### src/rtl/rca_stream_accumulator_pkg.sv
// Shared types and sizing helpers for the ripple-carry stream accumulator.
// Contents: accumulator state enum, default WIDTH/COUNT, result/count width functions.
package rca_pkg;

  localparam int unsigned DEF_WIDTH = 6;
  localparam int unsigned DEF_COUNT = 4;

  typedef enum logic [1:0] {
    IDLE  = 2'd0,
    ACCUM = 2'd1,
    DONE  = 2'd2
  } acc_state_e;

  // Carry counter / beat counter width: must hold the value COUNT itself.
  function automatic int unsigned cnt_width(input int unsigned count);
    return $clog2(count) + 1;
  endfunction

  // Full result width: COUNT * 2^WIDTH is the largest reachable total.
  function automatic int unsigned res_width(input int unsigned width, input int unsigned count);
    return width + cnt_width(count);
  endfunction

endpackage

### src/rtl/rca_stream_accumulator_if.sv
// Valid/ready operand stream in, valid/ready result out.
// Signals: in_valid/in_ready/in_data/in_cin (beat), out_valid/out_ready/out_sum/out_beats
// (result), flush when RCA_ACC_FLUSH_EN is defined.
// Modports: master = stream source / result sink, slave = accumulator.
interface rca_stream_accumulator_if
  import rca_pkg::*;
#(
  parameter int unsigned WIDTH = DEF_WIDTH,
  parameter int unsigned COUNT = DEF_COUNT
);

  localparam int unsigned RESW = res_width(WIDTH, COUNT);
  localparam int unsigned CNTW = cnt_width(COUNT);

  logic             in_valid;
  logic             in_ready;
  logic [WIDTH-1:0] in_data;
  logic             in_cin;
  logic             out_valid;
  logic             out_ready;
  logic [RESW-1:0]  out_sum;
  logic [CNTW-1:0]  out_beats;
`ifdef RCA_ACC_FLUSH_EN
  logic             flush;

  modport master (
    output in_valid, in_data, in_cin, out_ready, flush,
    input  in_ready, out_valid, out_sum, out_beats
  );
  modport slave (
    input  in_valid, in_data, in_cin, out_ready, flush,
    output in_ready, out_valid, out_sum, out_beats
  );
`else
  modport master (
    output in_valid, in_data, in_cin, out_ready,
    input  in_ready, out_valid, out_sum, out_beats
  );
  modport slave (
    input  in_valid, in_data, in_cin, out_ready,
    output in_ready, out_valid, out_sum, out_beats
  );
`endif

endinterface

### src/rtl/rca_acc_adder_stage.sv
// Combinational WIDTH-bit ripple-carry adder: sum = a + b + cin, carry out on cout.
// Ports: a, b (operands), cin (carry in), sum, cout.
module rca_acc_adder_stage #(
  parameter int unsigned WIDTH = 6
) (
  input  logic [WIDTH-1:0] a,
  input  logic [WIDTH-1:0] b,
  input  logic             cin,
  output logic [WIDTH-1:0] sum,
  output logic             cout
);

  logic [WIDTH:0] c;

  assign c[0] = cin;

  // One full adder per bit, carry rippling upward.
  for (genvar i = 0; i < WIDTH; i++) begin : g_fa
    assign sum[i]  = a[i] ^ b[i] ^ c[i];
    assign c[i+1]  = (a[i] & b[i]) | (c[i] & (a[i] ^ b[i]));
  end

  assign cout = c[WIDTH];

endmodule

### src/rtl/rca_stream_accumulator.sv
// Sums COUNT operand beats (plus per-beat carry-in) through a ripple-carry stage,
// extending the carry into a high counter, and presents the exact total on a
// registered valid/ready output.
// Ports: clk, rst_n (async active-low), bus (rca_stream_accumulator_if.slave).
// Optional: RCA_ACC_FLUSH_EN adds bus.flush to close an accumulation early.
module rca_stream_accumulator
  import rca_pkg::*;
#(
  parameter int unsigned WIDTH = DEF_WIDTH,
  parameter int unsigned COUNT = DEF_COUNT
) (
  input  logic clk,
  input  logic rst_n,
  rca_stream_accumulator_if.slave bus
);

  localparam int unsigned HIW  = cnt_width(COUNT);
  localparam int unsigned RESW = res_width(WIDTH, COUNT);

  acc_state_e       state_q, state_d;
  logic [WIDTH-1:0] acc_lo_q, acc_lo_d;
  logic [HIW-1:0]   acc_hi_q, acc_hi_d;
  logic [HIW-1:0]   cnt_q, cnt_d;
  logic             out_valid_q, out_valid_d;
  logic [RESW-1:0]  out_sum_q, out_sum_d;
  logic [HIW-1:0]   out_beats_q, out_beats_d;

  logic             in_ready_c;
  logic             xfer_c;
  logic [WIDTH-1:0] add_a_c;
  logic [WIDTH-1:0] add_sum_c;
  logic             add_cout_c;

  // Ready depends on state only, never on in_valid.
  assign in_ready_c = (state_q != DONE);
  assign xfer_c     = bus.in_valid && in_ready_c;
  // A fresh accumulation starts from zero without needing acc_lo cleared first.
  assign add_a_c    = (state_q == IDLE) ? '0 : acc_lo_q;

  rca_acc_adder_stage #(.WIDTH(WIDTH)) u_adder (
    .a    (add_a_c),
    .b    (bus.in_data),
    .cin  (bus.in_cin),
    .sum  (add_sum_c),
    .cout (add_cout_c)
  );

  // State and datapath registers.
  always_ff @(posedge clk or negedge rst_n) begin
    if (!rst_n) begin
      state_q     <= IDLE;
      acc_lo_q    <= '0;
      acc_hi_q    <= '0;
      cnt_q       <= '0;
      out_valid_q <= 1'b0;
      out_sum_q   <= '0;
      out_beats_q <= '0;
    end else begin
      state_q     <= state_d;
      acc_lo_q    <= acc_lo_d;
      acc_hi_q    <= acc_hi_d;
      cnt_q       <= cnt_d;
      out_valid_q <= out_valid_d;
      out_sum_q   <= out_sum_d;
      out_beats_q <= out_beats_d;
    end
  end

  // Next-state and next-register values; everything holds unless a transfer or handshake occurs.
  always_comb begin
    state_d     = state_q;
    acc_lo_d    = acc_lo_q;
    acc_hi_d    = acc_hi_q;
    cnt_d       = cnt_q;
    out_sum_d   = out_sum_q;
    out_beats_d = out_beats_q;

    unique case (state_q)
      IDLE: begin
        if (xfer_c) begin
          acc_lo_d = add_sum_c;
          acc_hi_d = HIW'(add_cout_c);
          cnt_d    = HIW'(1);
          state_d  = ACCUM;
        end
      end
      ACCUM: begin
        if (xfer_c) begin
          acc_lo_d = add_sum_c;
          acc_hi_d = HIW'(acc_hi_q + HIW'(add_cout_c));
          cnt_d    = HIW'(cnt_q + HIW'(1));
          if (cnt_d == HIW'(COUNT)) state_d = DONE;
        end
`ifdef RCA_ACC_FLUSH_EN
        // Any beat taken this cycle is already folded in above.
        if (bus.flush) state_d = DONE;
`endif
      end
      DONE: begin
        if (bus.out_ready) begin
          state_d     = IDLE;
          acc_lo_d    = '0;
          acc_hi_d    = '0;
          cnt_d       = '0;
          out_sum_d   = '0;
          out_beats_d = '0;
        end
      end
      default: state_d = IDLE;
    endcase

    // Capture the total once, on entry to DONE, so it stays stable under backpressure.
    if (state_q != DONE && state_d == DONE) begin
      out_sum_d   = {acc_hi_d, acc_lo_d};
      out_beats_d = cnt_d;
    end

    out_valid_d = (state_d == DONE);
  end

  assign bus.in_ready  = in_ready_c;
  assign bus.out_valid = out_valid_q;
  assign bus.out_sum   = out_sum_q;
  assign bus.out_beats = out_beats_q;

endmodule

### src/flat_wrapper.sv
// flat-port wrapper written by rule: the top's interface ports become plain ports
module rca_stream_accumulator_flat import rca_pkg::*;
#(
  parameter int unsigned WIDTH = DEF_WIDTH,
  parameter int unsigned COUNT = DEF_COUNT
)
  (clk, rst_n, bus_in_valid, bus_in_data, bus_in_cin, bus_out_ready, bus_in_ready, bus_out_valid, bus_out_sum, bus_out_beats);
  rca_stream_accumulator_if #(.WIDTH(WIDTH), .COUNT(COUNT)) bus_i ();
  input  logic clk;
  input  logic rst_n;
  input wire logic [$bits(bus_i.in_valid)-1:0] bus_in_valid;
  input wire logic [$bits(bus_i.in_data)-1:0] bus_in_data;
  input wire logic [$bits(bus_i.in_cin)-1:0] bus_in_cin;
  input wire logic [$bits(bus_i.out_ready)-1:0] bus_out_ready;
  output wire logic [$bits(bus_i.in_ready)-1:0] bus_in_ready;
  output wire logic [$bits(bus_i.out_valid)-1:0] bus_out_valid;
  output wire logic [$bits(bus_i.out_sum)-1:0] bus_out_sum;
  output wire logic [$bits(bus_i.out_beats)-1:0] bus_out_beats;
  assign bus_i.in_valid = bus_in_valid;
  assign bus_i.in_data = bus_in_data;
  assign bus_i.in_cin = bus_in_cin;
  assign bus_i.out_ready = bus_out_ready;
  assign bus_in_ready = bus_i.in_ready;
  assign bus_out_valid = bus_i.out_valid;
  assign bus_out_sum = bus_i.out_sum;
  assign bus_out_beats = bus_i.out_beats;
  rca_stream_accumulator #(.WIDTH(WIDTH), .COUNT(COUNT)) u_core (.clk(clk), .rst_n(rst_n), .bus(bus_i));
endmodule
### config.mk
export PLATFORM = asap7
export DESIGN_NAME = rca_stream_accumulator_flat
export DESIGN_NICKNAME = d
export VERILOG_FILES = /design/src/rtl/rca_stream_accumulator_pkg.sv /design/src/rtl/rca_stream_accumulator_if.sv /design/src/rtl/rca_acc_adder_stage.sv /design/src/rtl/rca_stream_accumulator.sv /design/src/flat_wrapper.sv
export SDC_FILE = /design/constraint.sdc
export NUM_CORES = 1
export LEC_CHECK = 0
export BUFFER_PORTS_ARGS = -buffer_cell BUFx2_ASAP7_75t_R
export CELL_PAD_IN_SITES_DETAIL_PLACEMENT = 1
export CELL_PAD_IN_SITES_GLOBAL_PLACEMENT = 2
export CORE_ASPECT_RATIO = 0.75
export CORE_MARGIN = 1.5
export CORE_UTILIZATION = 31
export CORNER = BC
export DETAILED_ROUTE_END_ITERATION = 10
export GPL_TIMING_DRIVEN = 0
export PLACE_DENSITY_LB_ADDON = 0.1
export SYNTH_ARGS = -nofsm -noshare
export SYNTH_HDL_FRONTEND = slang
export SYNTH_SLANG_ARGS = --single-unit
### constraint.sdc
# times in ps, capacitances in fF
create_clock -name clk -period 811 [get_ports clk]
set_clock_uncertainty 20 [all_clocks]
set_input_delay 162.2 -clock clk [delete_from_list [all_inputs] [get_ports clk]]
set_output_delay 162.2 -clock clk [all_outputs]
set_load 1 [all_outputs]
==> results.cfg, run 1 <==
[drt]
routed_wl_um = 450
drt_iter0_markers = 19
routed_wire_length_per_instance_um = 1.84
viasPerCell = 5.84
detailroute.via_count = 1431
post-route-drc-count = 0
number_of_nets_with_antenna_violations_after_routing = 0
drtPass1Iterations = 2

[sta]
final.min_clock_period_ps = 435
rsz0062_at_grt = false
report.final.setup_viol = 0
tightestPinTransition_ps = 84.9
final.period_utilization_pct = 53.7
hold_viol_final = 0
report.final.slew_viol_count = 0
setup-tns-final_ps = 0
slew-limit-headroom_pct = 73.5
max_freq_mhz = 2300
hold_slack_ps = 18.6

[global_route]
grt_max_degree = 25
grt_pass1_wl_um = 713
grt_remaining_overflow = 0
global_route.usage.total_pct = 4.61
first_global_vias = 1415

[die]
io_pins = 25
start_util_pct = 32.6
die_height_um = 10.0
floorplan.rows = 25
die_width_um = 12.4
core_area_sq_um = 63.1
floorplan.die_area_sq_um = 125

[logic_synthesis]
ys_seq_area_share_pct = 44.3
synth_cell_types = 34
syn_avg_cell_area_sq_um = 0.142
asyncSetResetFlopFracSynth_pct = 100
yosys_warnings = 1
synth_seq_cells = 24
post_synth_top_flop = DFFASRHQNx1_ASAP7_75t_R
synthesis.area_sq_um = 20.5
postSynthCellCount = 145

[job]
drv_cap = 0

[setup_path]
cp_data_arrival_time_ps = 453
worstSetupStartpointType = input pin
worst_ep_required_time_ps = 829
worstSetupPathType = in2reg
sort_of_element_at_the_end_of_the_critical_path = register
path_max_fanout = 4

[cts]
holdBufCountCts = 0
clock_tree_buffer_depth = 2
clkSlewWorstSetupHoldPaths_ps = 34
worstSkewPairLatency_ps = 38
cts_made_buffers = 3
post_cts_resize_count = 0
clock_tree.htree_level_count = 1
cts_setup_buffers = 0
cts.sink_count = 24
tritoncts = built
cts-root-buf = BUFx2_ASAP7_75t_R

[place]
numPlacedInstances = 241
port-buffer-count = 22
finalWeightedCongestion = 0.521
dp_hpwl_um = 350

[outcome]
outcome = finished, final reports clean

[layout]
most_frequent_cells_in_the_layout = INVx1_ASAP7_75t_R, BUFx2_ASAP7_75t_R, DFFASRHQNx1_ASAP7_75t_R, TIEHIx1_ASAP7_75t_R, AO21x1_ASAP7_75t_R
stdcell_count = 245
diodes = 0
final_net_count = 213
layout.filler_cells = 407
syn_to_final_growth_pct = 21.4
multi_input_comb_area_sq_um = 9.45
regArea_sq_um = 9.10
post_route_cells_drive_above_1_share_pct = 27.7
share_of_the_core_filled_with_cells_pct = 39.5

[power]
peakVddDrop_mv = 1.66
leakage_nw = 11.6
power-per-cell-area_mw_per_mm2 = 10600

[min_path]
hold_path.class = reg2reg
==> metrics by stage <==
| step | cell area, sq um | worst slack, ps | power [W] |
|---|---|---|---|
| 6_report | 24.9 | 376 | 0.000265 |
| 5_1_grt | 24.9 | 361 | 0.000277 |
| 3_5_place_dp | 24.6 | 328 | 0.000247 |
| 2_1_floorplan | 21.6 | 367 | 0.000219 |
| 4_1_cts | 24.9 | 372 | 0.000268 |
| 3_3_place_gp | 24.6 | 330 | 0.000245 |
==> cell usage after synthesis (3+ instances only) <==
| cell type | n | area (sq um) |
|---|---|---|
| OAI22x1_ASAP7_75t_R | 3 | 0.437 |
| INVx1_ASAP7_75t_R | 27 | 1.18 |
| NAND2x1_ASAP7_75t_R | 6 | 0.525 |
| OAI21x1_ASAP7_75t_R | 9 | 1.05 |
| OR3x1_ASAP7_75t_R | 5 | 0.437 |
| OA21x2_ASAP7_75t_R | 8 | 0.816 |
| NOR2x1_ASAP7_75t_R | 10 | 0.875 |
| OA211x2_ASAP7_75t_R | 3 | 0.350 |
| FAx1_ASAP7_75t_R | 6 | 1.22 |
| AO21x1_ASAP7_75t_R | 13 | 1.14 |
| DFFASRHQNx1_ASAP7_75t_R | 24 | 9.10 |
==> metal layers <==
| layer | part of all wire [%] | wire length [um] | vias up | GRT usage [%] |
|---|---|---|---|---|
| M1 | - | - | 539 | - |
| M7 | 0 | 0 | - | 0 |
| M3 | 47 | 212 | 60 | 8.73 |
| M4 | 6.0 | 27 | 16 | 1.68 |
| M6 | 0 | 0 | 0 | 0 |
| M5 | 3.8 | 17 | 0 | 1.55 |
| M2 | 43 | 193 | 816 | 10.5 |
==> cell type report <==
cell class	count	share of cell area [%]
Timing Repair Buffer	22	6.43
Inverter	28	5.15
Tap cell	50	5.85
Tie cell	26	4.56
Clock buffer	3	0.877
Multi-Input combinational cell	85	37.9
Sequential cell	24	36.5
Buffer	6	2.46
Clock inverter	1	0.292
==> worst max-delay path, stage by stage <==
cell and delay (ps):
BUFx2_ASAP7_75t_R 13, FAx1_ASAP7_75t_R 16, INVx1_ASAP7_75t_R 12, FAx1_ASAP7_75t_R 17, INVx1_ASAP7_75t_R 12, FAx1_ASAP7_75t_R 17
INVx1_ASAP7_75t_R 12, FAx1_ASAP7_75t_R 17, INVx1_ASAP7_75t_R 12, FAx1_ASAP7_75t_R 24, FAx1_ASAP7_75t_R 29, NAND2x1_ASAP7_75t_R 25
NOR2x1_ASAP7_75t_R 15, AND5x1_ASAP7_75t_R 23, AO221x2_ASAP7_75t_R 27, AO21x2_ASAP7_75t_R 17
==> power breakdown <==
| group | leakage (nW) | internal [W] | total [W] | switching, W |
|---|---|---|---|---|
| Clock | 0.179 | 0.00000584 | 0.0000212 | 0.0000153 |
| Combinational | 8.65 | 0.0000732 | 0.000148 | 0.0000749 |
| Sequential | 2.80 | 0.0000750 | 0.0000958 | 0.0000207 |
| Total | 11.6 | 0.000154 | 0.000265 | 0.000111 |
==> cell families after synthesis <==
kind of cell,Yosys count,synth area share (%)
other,2,0.426
AND/OR/NAND/NOR,35,16.5
buffers and inverters,34,9.23
flip-flops,24,44.3
AO/OA/AOI/OAI,44,23.6
adder cells (fa/ha/maj),6,5.97
==> state kept, by name, summed over array words and instances (netlist names) <==
signal                count
u_core.bus.out_beats      1
u_core.bus.out_valid      1
u_core.state_q            1
u_core.acc_lo_q           6
u_core.acc_hi_q           3
u_core.cnt_q              3
u_core.bus.out_sum        9
==> worst paths after layout <==
| path | startpoint | endpoint | slack [ps] | cells after the start |
|---|---|---|---|---|
| min in group asynchronous | rst_n | u_core.bus.out_sum[3] | 110 | 1 |
| setup / recovery | bus_in_data[0] | u_core.bus.out_sum[8] | 376 | 16 |
| max in group asynchronous | rst_n | u_core.cnt_q[0] | 639 | 1 |
| hold / removal | u_core.bus.out_beats[2] | u_core.bus.out_beats[2] | 19 | 1 |
| hold reg to reg | u_core.bus.out_beats[2] | u_core.bus.out_beats[2] | 19 | 1 |
| setup reg to reg | u_core.bus.out_valid | u_core.bus.out_sum[8] | 400 | 17 |
Power figures use the tool's default switching activity.
==> run 2, diff against run 1 <==
==> constraint.sdc (replaced) <==
# times in ps, capacitances in fF
create_clock -name clk -period 400 [get_ports clk]
set_clock_uncertainty 20 [all_clocks]
set_input_delay 80 -clock clk [delete_from_list [all_inputs] [get_ports clk]]
set_output_delay 80 -clock clk [all_outputs]
set_load 1 [all_outputs]
==> results.cfg, run 2 (synthesis gave the netlist of run 1 again) <==
[sta]
report.final.setup_viol = 0
slew-limit-headroom_pct = 73.7
hold_viol_final = 0
hold_slack_ps = 18.6
rsz0062_at_grt = false
max_freq_mhz = 2640
final.min_clock_period_ps = 379
tightestPinTransition_ps = 84.2
final.period_utilization_pct = 94.7
report.final.slew_viol_count = 0

[layout]
most_frequent_cells_in_the_layout = INVx1_ASAP7_75t_R, BUFx2_ASAP7_75t_R, DFFASRHQNx1_ASAP7_75t_R, TIEHIx1_ASAP7_75t_R, AO21x1_ASAP7_75t_R
diodes = 0
layout.filler_cells = 410
regArea_sq_um = 9.10
max_ffs_per_register = 9
post_route_cells_drive_above_1_share_pct = 29.1
multi_input_comb_area_sq_um = 9.51
stdcell_count = 249
final_net_count = 217
syn_to_final_growth_pct = 23.4

[power]
sw_frac_of_total_pct = 41.5
leakage_nw = 12.1
intPower_w = 0.000322
share_clk_of_total_power_pct = 7.8
power-per-cell-area_mw_per_mm2 = 21700
peakVddDrop_mv = 3.40
design_power_w = 0.000550
power.switching_w = 0.000228
sequentialPowerShare_pct = 34.6
combinationalPowerShare_pct = 57.6

[die]
start_util_pct = 32.6
floorplan.rows = 25
die_width_um = 12.4
io_pins = 25
core_area_sq_um = 63.1
die_height_um = 10.0
floorplan.die_area_sq_um = 125

[cts]
clkSlewWorstSetupHoldPaths_ps = 34
cts-root-buf = BUFx2_ASAP7_75t_R
cts_made_buffers = 3
cts.sink_count = 24
tritoncts = built
clock_tree.htree_level_count = 1
holdBufCountCts = 0
clock_tree_buffer_depth = 2
worstSkewPairLatency_ps = 38

[setup_path]
sort_of_element_at_the_end_of_the_critical_path = register
crit_chain = AND2x4, NOR2x1, FAx1, INVx1, FAx1, INVx1, FAx1, INVx1, FAx1, INVx1, FAx1, FAx1, NAND2x1, NOR2x1, AND5x1, AO221x2, AO21x2
cp_data_arrival_time_ps = 397
timing.critical_path.mode_cell = FAx1_ASAP7_75t_R
path_max_fanout = 6
worst_ep_required_time_ps = 418
worstSetupPathType = reg2reg
worstSetupStartpointType = register
slowest_delay_ps = 49
critical_path.slowest_cell = DFFASRHQNx1_ASAP7_75t_R

[drt]
routed_wl_um = 453
post-route-drc-count = 0
drtPass1Iterations = 2
drt_iter0_markers = 21
detailroute.via_count = 1458
number_of_nets_with_antenna_violations_after_routing = 0
routed_wire_length_per_instance_um = 1.82
viasPerCell = 5.86

[global_route]
grt_remaining_overflow = 0
grt_pass1_wl_um = 715
global_route.usage.total_pct = 4.62
grt_max_degree = 25
first_global_vias = 1419

[place]
finalWeightedCongestion = 0.521
dp_hpwl_um = 350
numPlacedInstances = 241
port-buffer-count = 22

[job]
drv_cap = 0

[outcome]
outcome = finished, final reports clean

[min_path]
hold_path.class = reg2reg
-- run 2: cell types whose count changed in the layout (fill, tap and decap cells not counted), sizes merged --
cell / change
BUF: +4
-- run 2: layout make-up --
class | count | share of cell area, %
tie cells | 26 | 4.49
well taps | 50 | 5.75
flip-flops and latches | 24 | 35.9
plain buffers | 6 | 2.42
repair buffers | 26 | 7.71
multi-input cells | 85 | 37.5
clock inverters | 1 | 0.288
clock buffers | 3 | 0.863
inverters | 28 | 5.06
-- run 2: through the flow --
| stage | cell area [sq um] | setup WS [ps] | utilization [%] | TNS (ps) |
|---|---|---|---|---|
| 3_3_place_gp | 24.6 | -13.7 | 39.1 | -18.1 |
| 6_report | 25.3 | 21.0 | 40.2 | 0 |
| 3_5_place_dp | 24.6 | -14.6 | 39.1 | -20.6 |
| 4_1_cts | 25.1 | 7.38 | 39.8 | 0 |
| 5_1_grt | 25.3 | 1.90 | 40.2 | 0 |
| 2_1_floorplan | 21.6 | 14.9 | - | 0 |
-- run 2: power groups by stage --
stage | Combinational [W] | Sequential (W) | Clock, W
finish | 0.000316 | 0.000190 | 0.0000430
global route | 0.000335 | 0.000193 | 0.0000458
CTS | 0.000313 | 0.000190 | 0.0000444
detailed placement | 0.000303 | 0.000198 | 0
global placement | 0.000300 | 0.000196 | 0
floorplan | 0.000252 | 0.000192 | 0
-- run 2: final timing paths --
path	startpoint	to	slack, ps	depth (start not counted)
worst max register to register	u_core.state_q[0]	u_core.bus.out_sum[8]	21	17
worst max-delay path	u_core.state_q[0]	u_core.bus.out_sum[8]	21	17
worst min-delay path	u_core.bus.out_beats[2]	u_core.bus.out_beats[2]	19	1
min in group asynchronous	rst_n	u_core.bus.out_sum[3]	28	1
worst min register to register	u_core.bus.out_beats[2]	u_core.bus.out_beats[2]	19	1
max in group asynchronous	rst_n	u_core.cnt_q[0]	311	1
-- run 2: per-layer routing --
layer	wire [um]	vias up	GRT usage (%)
M1	-	547	-
M2	197	835	10.5
M3	213	58	8.78
M4	26	18	1.68
M5	17	0	1.55
M6	0	0	0
M7	0	-	0
-- run 2: what timing repair did --
item | CTS | global route
endpoints found under the setup margin | 4 | 1
setup buffers | 2 | 2
gates resized for setup | 0 | 1
pin swaps | 0 | 3
-- run 2: critical path: cells and delay by family (launching register included) --
kind,cells,cell delay (ps)
AOI/OAI and AO/OA,2,44
adders and majority gates,6,120
buffers and inverters,4,49
DFF,1,49
and+or+nand+nor,5,93
==> run 3, diff against run 2 <==
--- a/config.mk
+++ b/config.mk
@@ -14,7 +14,7 @@
 export CORNER = BC
 export DETAILED_ROUTE_END_ITERATION = 10
 export GPL_TIMING_DRIVEN = 0
-export PLACE_DENSITY_LB_ADDON = 0.1
+export PLACE_DENSITY = 0.81
 export SYNTH_ARGS = -nofsm -noshare
 export SYNTH_HDL_FRONTEND = slang
 export SYNTH_SLANG_ARGS = --single-unit
==> results.cfg, run 3 (synthesis gave the netlist of run 1 again) <==
[setup_path]
sort_of_element_at_the_end_of_the_critical_path = register
reg2reg_slack_ps = 17
worstSetupPathType = reg2reg
cp_data_arrival_time_ps = 403
worstSetupStartpointType = register
path_max_fanout = 6
worst_ep_required_time_ps = 420

[cts]
holdBufCountCts = 0
clock_tree_buffer_depth = 2
cts_made_buffers = 3
cts-root-buf = BUFx2_ASAP7_75t_R
worstSkewPairLatency_ps = 38
tritoncts = built
post_cts_resize_count = 0
clkSlewWorstSetupHoldPaths_ps = 33
clock_tree.htree_level_count = 1
cts.sink_count = 24

[power]
combinationalPowerShare_pct = 57.6
power.switching_w = 0.000224
sequentialPowerShare_pct = 34.9
peakVddDrop_mv = 3.53
sw_frac_of_total_pct = 41.2
power-per-cell-area_mw_per_mm2 = 21500
share_clk_of_total_power_pct = 7.5
intPower_w = 0.000320
leakage_nw = 12.0

[place]
dp_hpwl_um = 322
finalWeightedCongestion = 0.515
placement.cell_area_sq_um = 24.6
pre_cts_ws_ps = -15.5
port-buffer-count = 22

[layout]
post_route_cells_drive_above_1_share_pct = 29.1
syn_to_final_growth_pct = 23.2
final_net_count = 217
design_area_sq_um = 25.3
most_frequent_cells_in_the_layout = INVx1_ASAP7_75t_R, BUFx2_ASAP7_75t_R, DFFASRHQNx1_ASAP7_75t_R, TIEHIx1_ASAP7_75t_R, AO21x1_ASAP7_75t_R
max_ffs_per_register = 9
diodes = 0

[drt]
routed_wire_length_per_instance_um = 1.69
drtPass1Iterations = 3
drt_iter0_markers = 17
routed_wl_um = 420
post-route-drc-count = 0
number_of_nets_with_antenna_violations_after_routing = 0
viasPerCell = 5.89
detailroute.via_count = 1466

[sta]
hold_viol_final = 0
final_critical_path_setup_slack_ps = 17.4
report.final.slew_viol_count = 0
slew-limit-headroom_pct = 75.0
tightestPinTransition_ps = 79.9
max_freq_mhz = 2610
setup-tns-final_ps = 0
report.final.setup_viol = 0
final.min_clock_period_ps = 383
final.period_utilization_pct = 95.7

[die]
start_util_pct = 32.6
die_width_um = 12.4
io_pins = 25
floorplan.die_area_sq_um = 125
die_height_um = 10.0
core_area_sq_um = 63.1
floorplan.rows = 25

[min_path]
hold_path.class = reg2reg

[global_route]
grt_remaining_overflow = 0
first_global_vias = 1462
grt_pass1_wl_um = 698
global_route.usage.total_pct = 4.40
grt_max_degree = 25

[outcome]
outcome = finished, final reports clean

[job]
drv_cap = 0
[run 3: what timing repair did]
action                                  4_1_cts  5_1_grt
pin swaps                                     0        2
setup buffers                                 2        2
endpoints found under the setup margin        4        1
[run 3: routing by layer]
metal | wire, um | GRT usage (%)
M2 | 174 | 10.2
M3 | 203 | 8.68
M4 | 24 | 0.939
M5 | 18 | 1.51
M6 | 0 | 0
M7 | 0 | 0
[run 3: path summary, 6_finish.rpt]
| path | from | end | cells after the start |
|---|---|---|---|
| worst max-delay path | u_core.bus.out_valid | u_core.bus.out_sum[8] | 17 |
| worst min-delay path | u_core.bus.out_beats[2] | u_core.bus.out_beats[2] | 1 |
| worst max register to register | u_core.bus.out_valid | u_core.bus.out_sum[8] | 17 |
| worst min register to register | u_core.bus.out_beats[2] | u_core.bus.out_beats[2] | 1 |
| max in group asynchronous | rst_n | u_core.bus.out_sum[0] | 1 |
| min in group asynchronous | rst_n | u_core.bus.out_sum[3] | 1 |
[run 3: power by group through the flow]
stage	sequential, W	combinational, W	clock, W
2_1_floorplan	0.000192	0.000252	0
3_3_place_gp	0.000197	0.000300	0
3_5_place_dp	0.000198	0.000301	0
4_1_cts	0.000190	0.000311	0.0000428
5_1_grt	0.000193	0.000332	0.0000444
6_report	0.000190	0.000313	0.0000409
[run 3: area by class of cell]
class / instances / area (sq um)
Tap cell: 50 / 1.46
Fill cell: 409 / 37.8
Clock buffer: 3 / 0.219
Inverter: 28 / 1.28
Timing Repair Buffer: 26 / 1.95
Buffer: 6 / 0.612
Clock inverter: 1 / 0.0729
Tie cell: 26 / 1.14
Sequential cell: 24 / 9.10
Multi-Input combinational cell: 85 / 9.45
[run 3: critical path, cell delays in order (launching register included)]
cell and delay (ps):
DFFASRHQNx1_ASAP7_75t_R 48, AND2x2_ASAP7_75t_R 27, NOR2x1_ASAP7_75t_R 14, FAx1_ASAP7_75t_R 17, INVx1_ASAP7_75t_R 12, FAx1_ASAP7_75t_R 17
INVx1_ASAP7_75t_R 12, FAx1_ASAP7_75t_R 17, INVx1_ASAP7_75t_R 12, FAx1_ASAP7_75t_R 17, INVx1_ASAP7_75t_R 12, FAx1_ASAP7_75t_R 25
FAx1_ASAP7_75t_R 24, NAND2x1_ASAP7_75t_R 24, NOR2x1_ASAP7_75t_R 15, AND5x1_ASAP7_75t_R 23, AO221x2_ASAP7_75t_R 27, AO21x2_ASAP7_75t_R 18
[run 3: through the flow]
step                hold WS, ps  utilization, %  std cells  power [W]
global route               20.7            40.1        249   0.000569
floorplan                  17.0               -        169   0.000444
CTS                        19.5            39.8        247   0.000543
detailed placement         19.2            39.1        241   0.000498
global placement           18.4            39.1        241   0.000497
finish                     18.7            40.1        249   0.000544
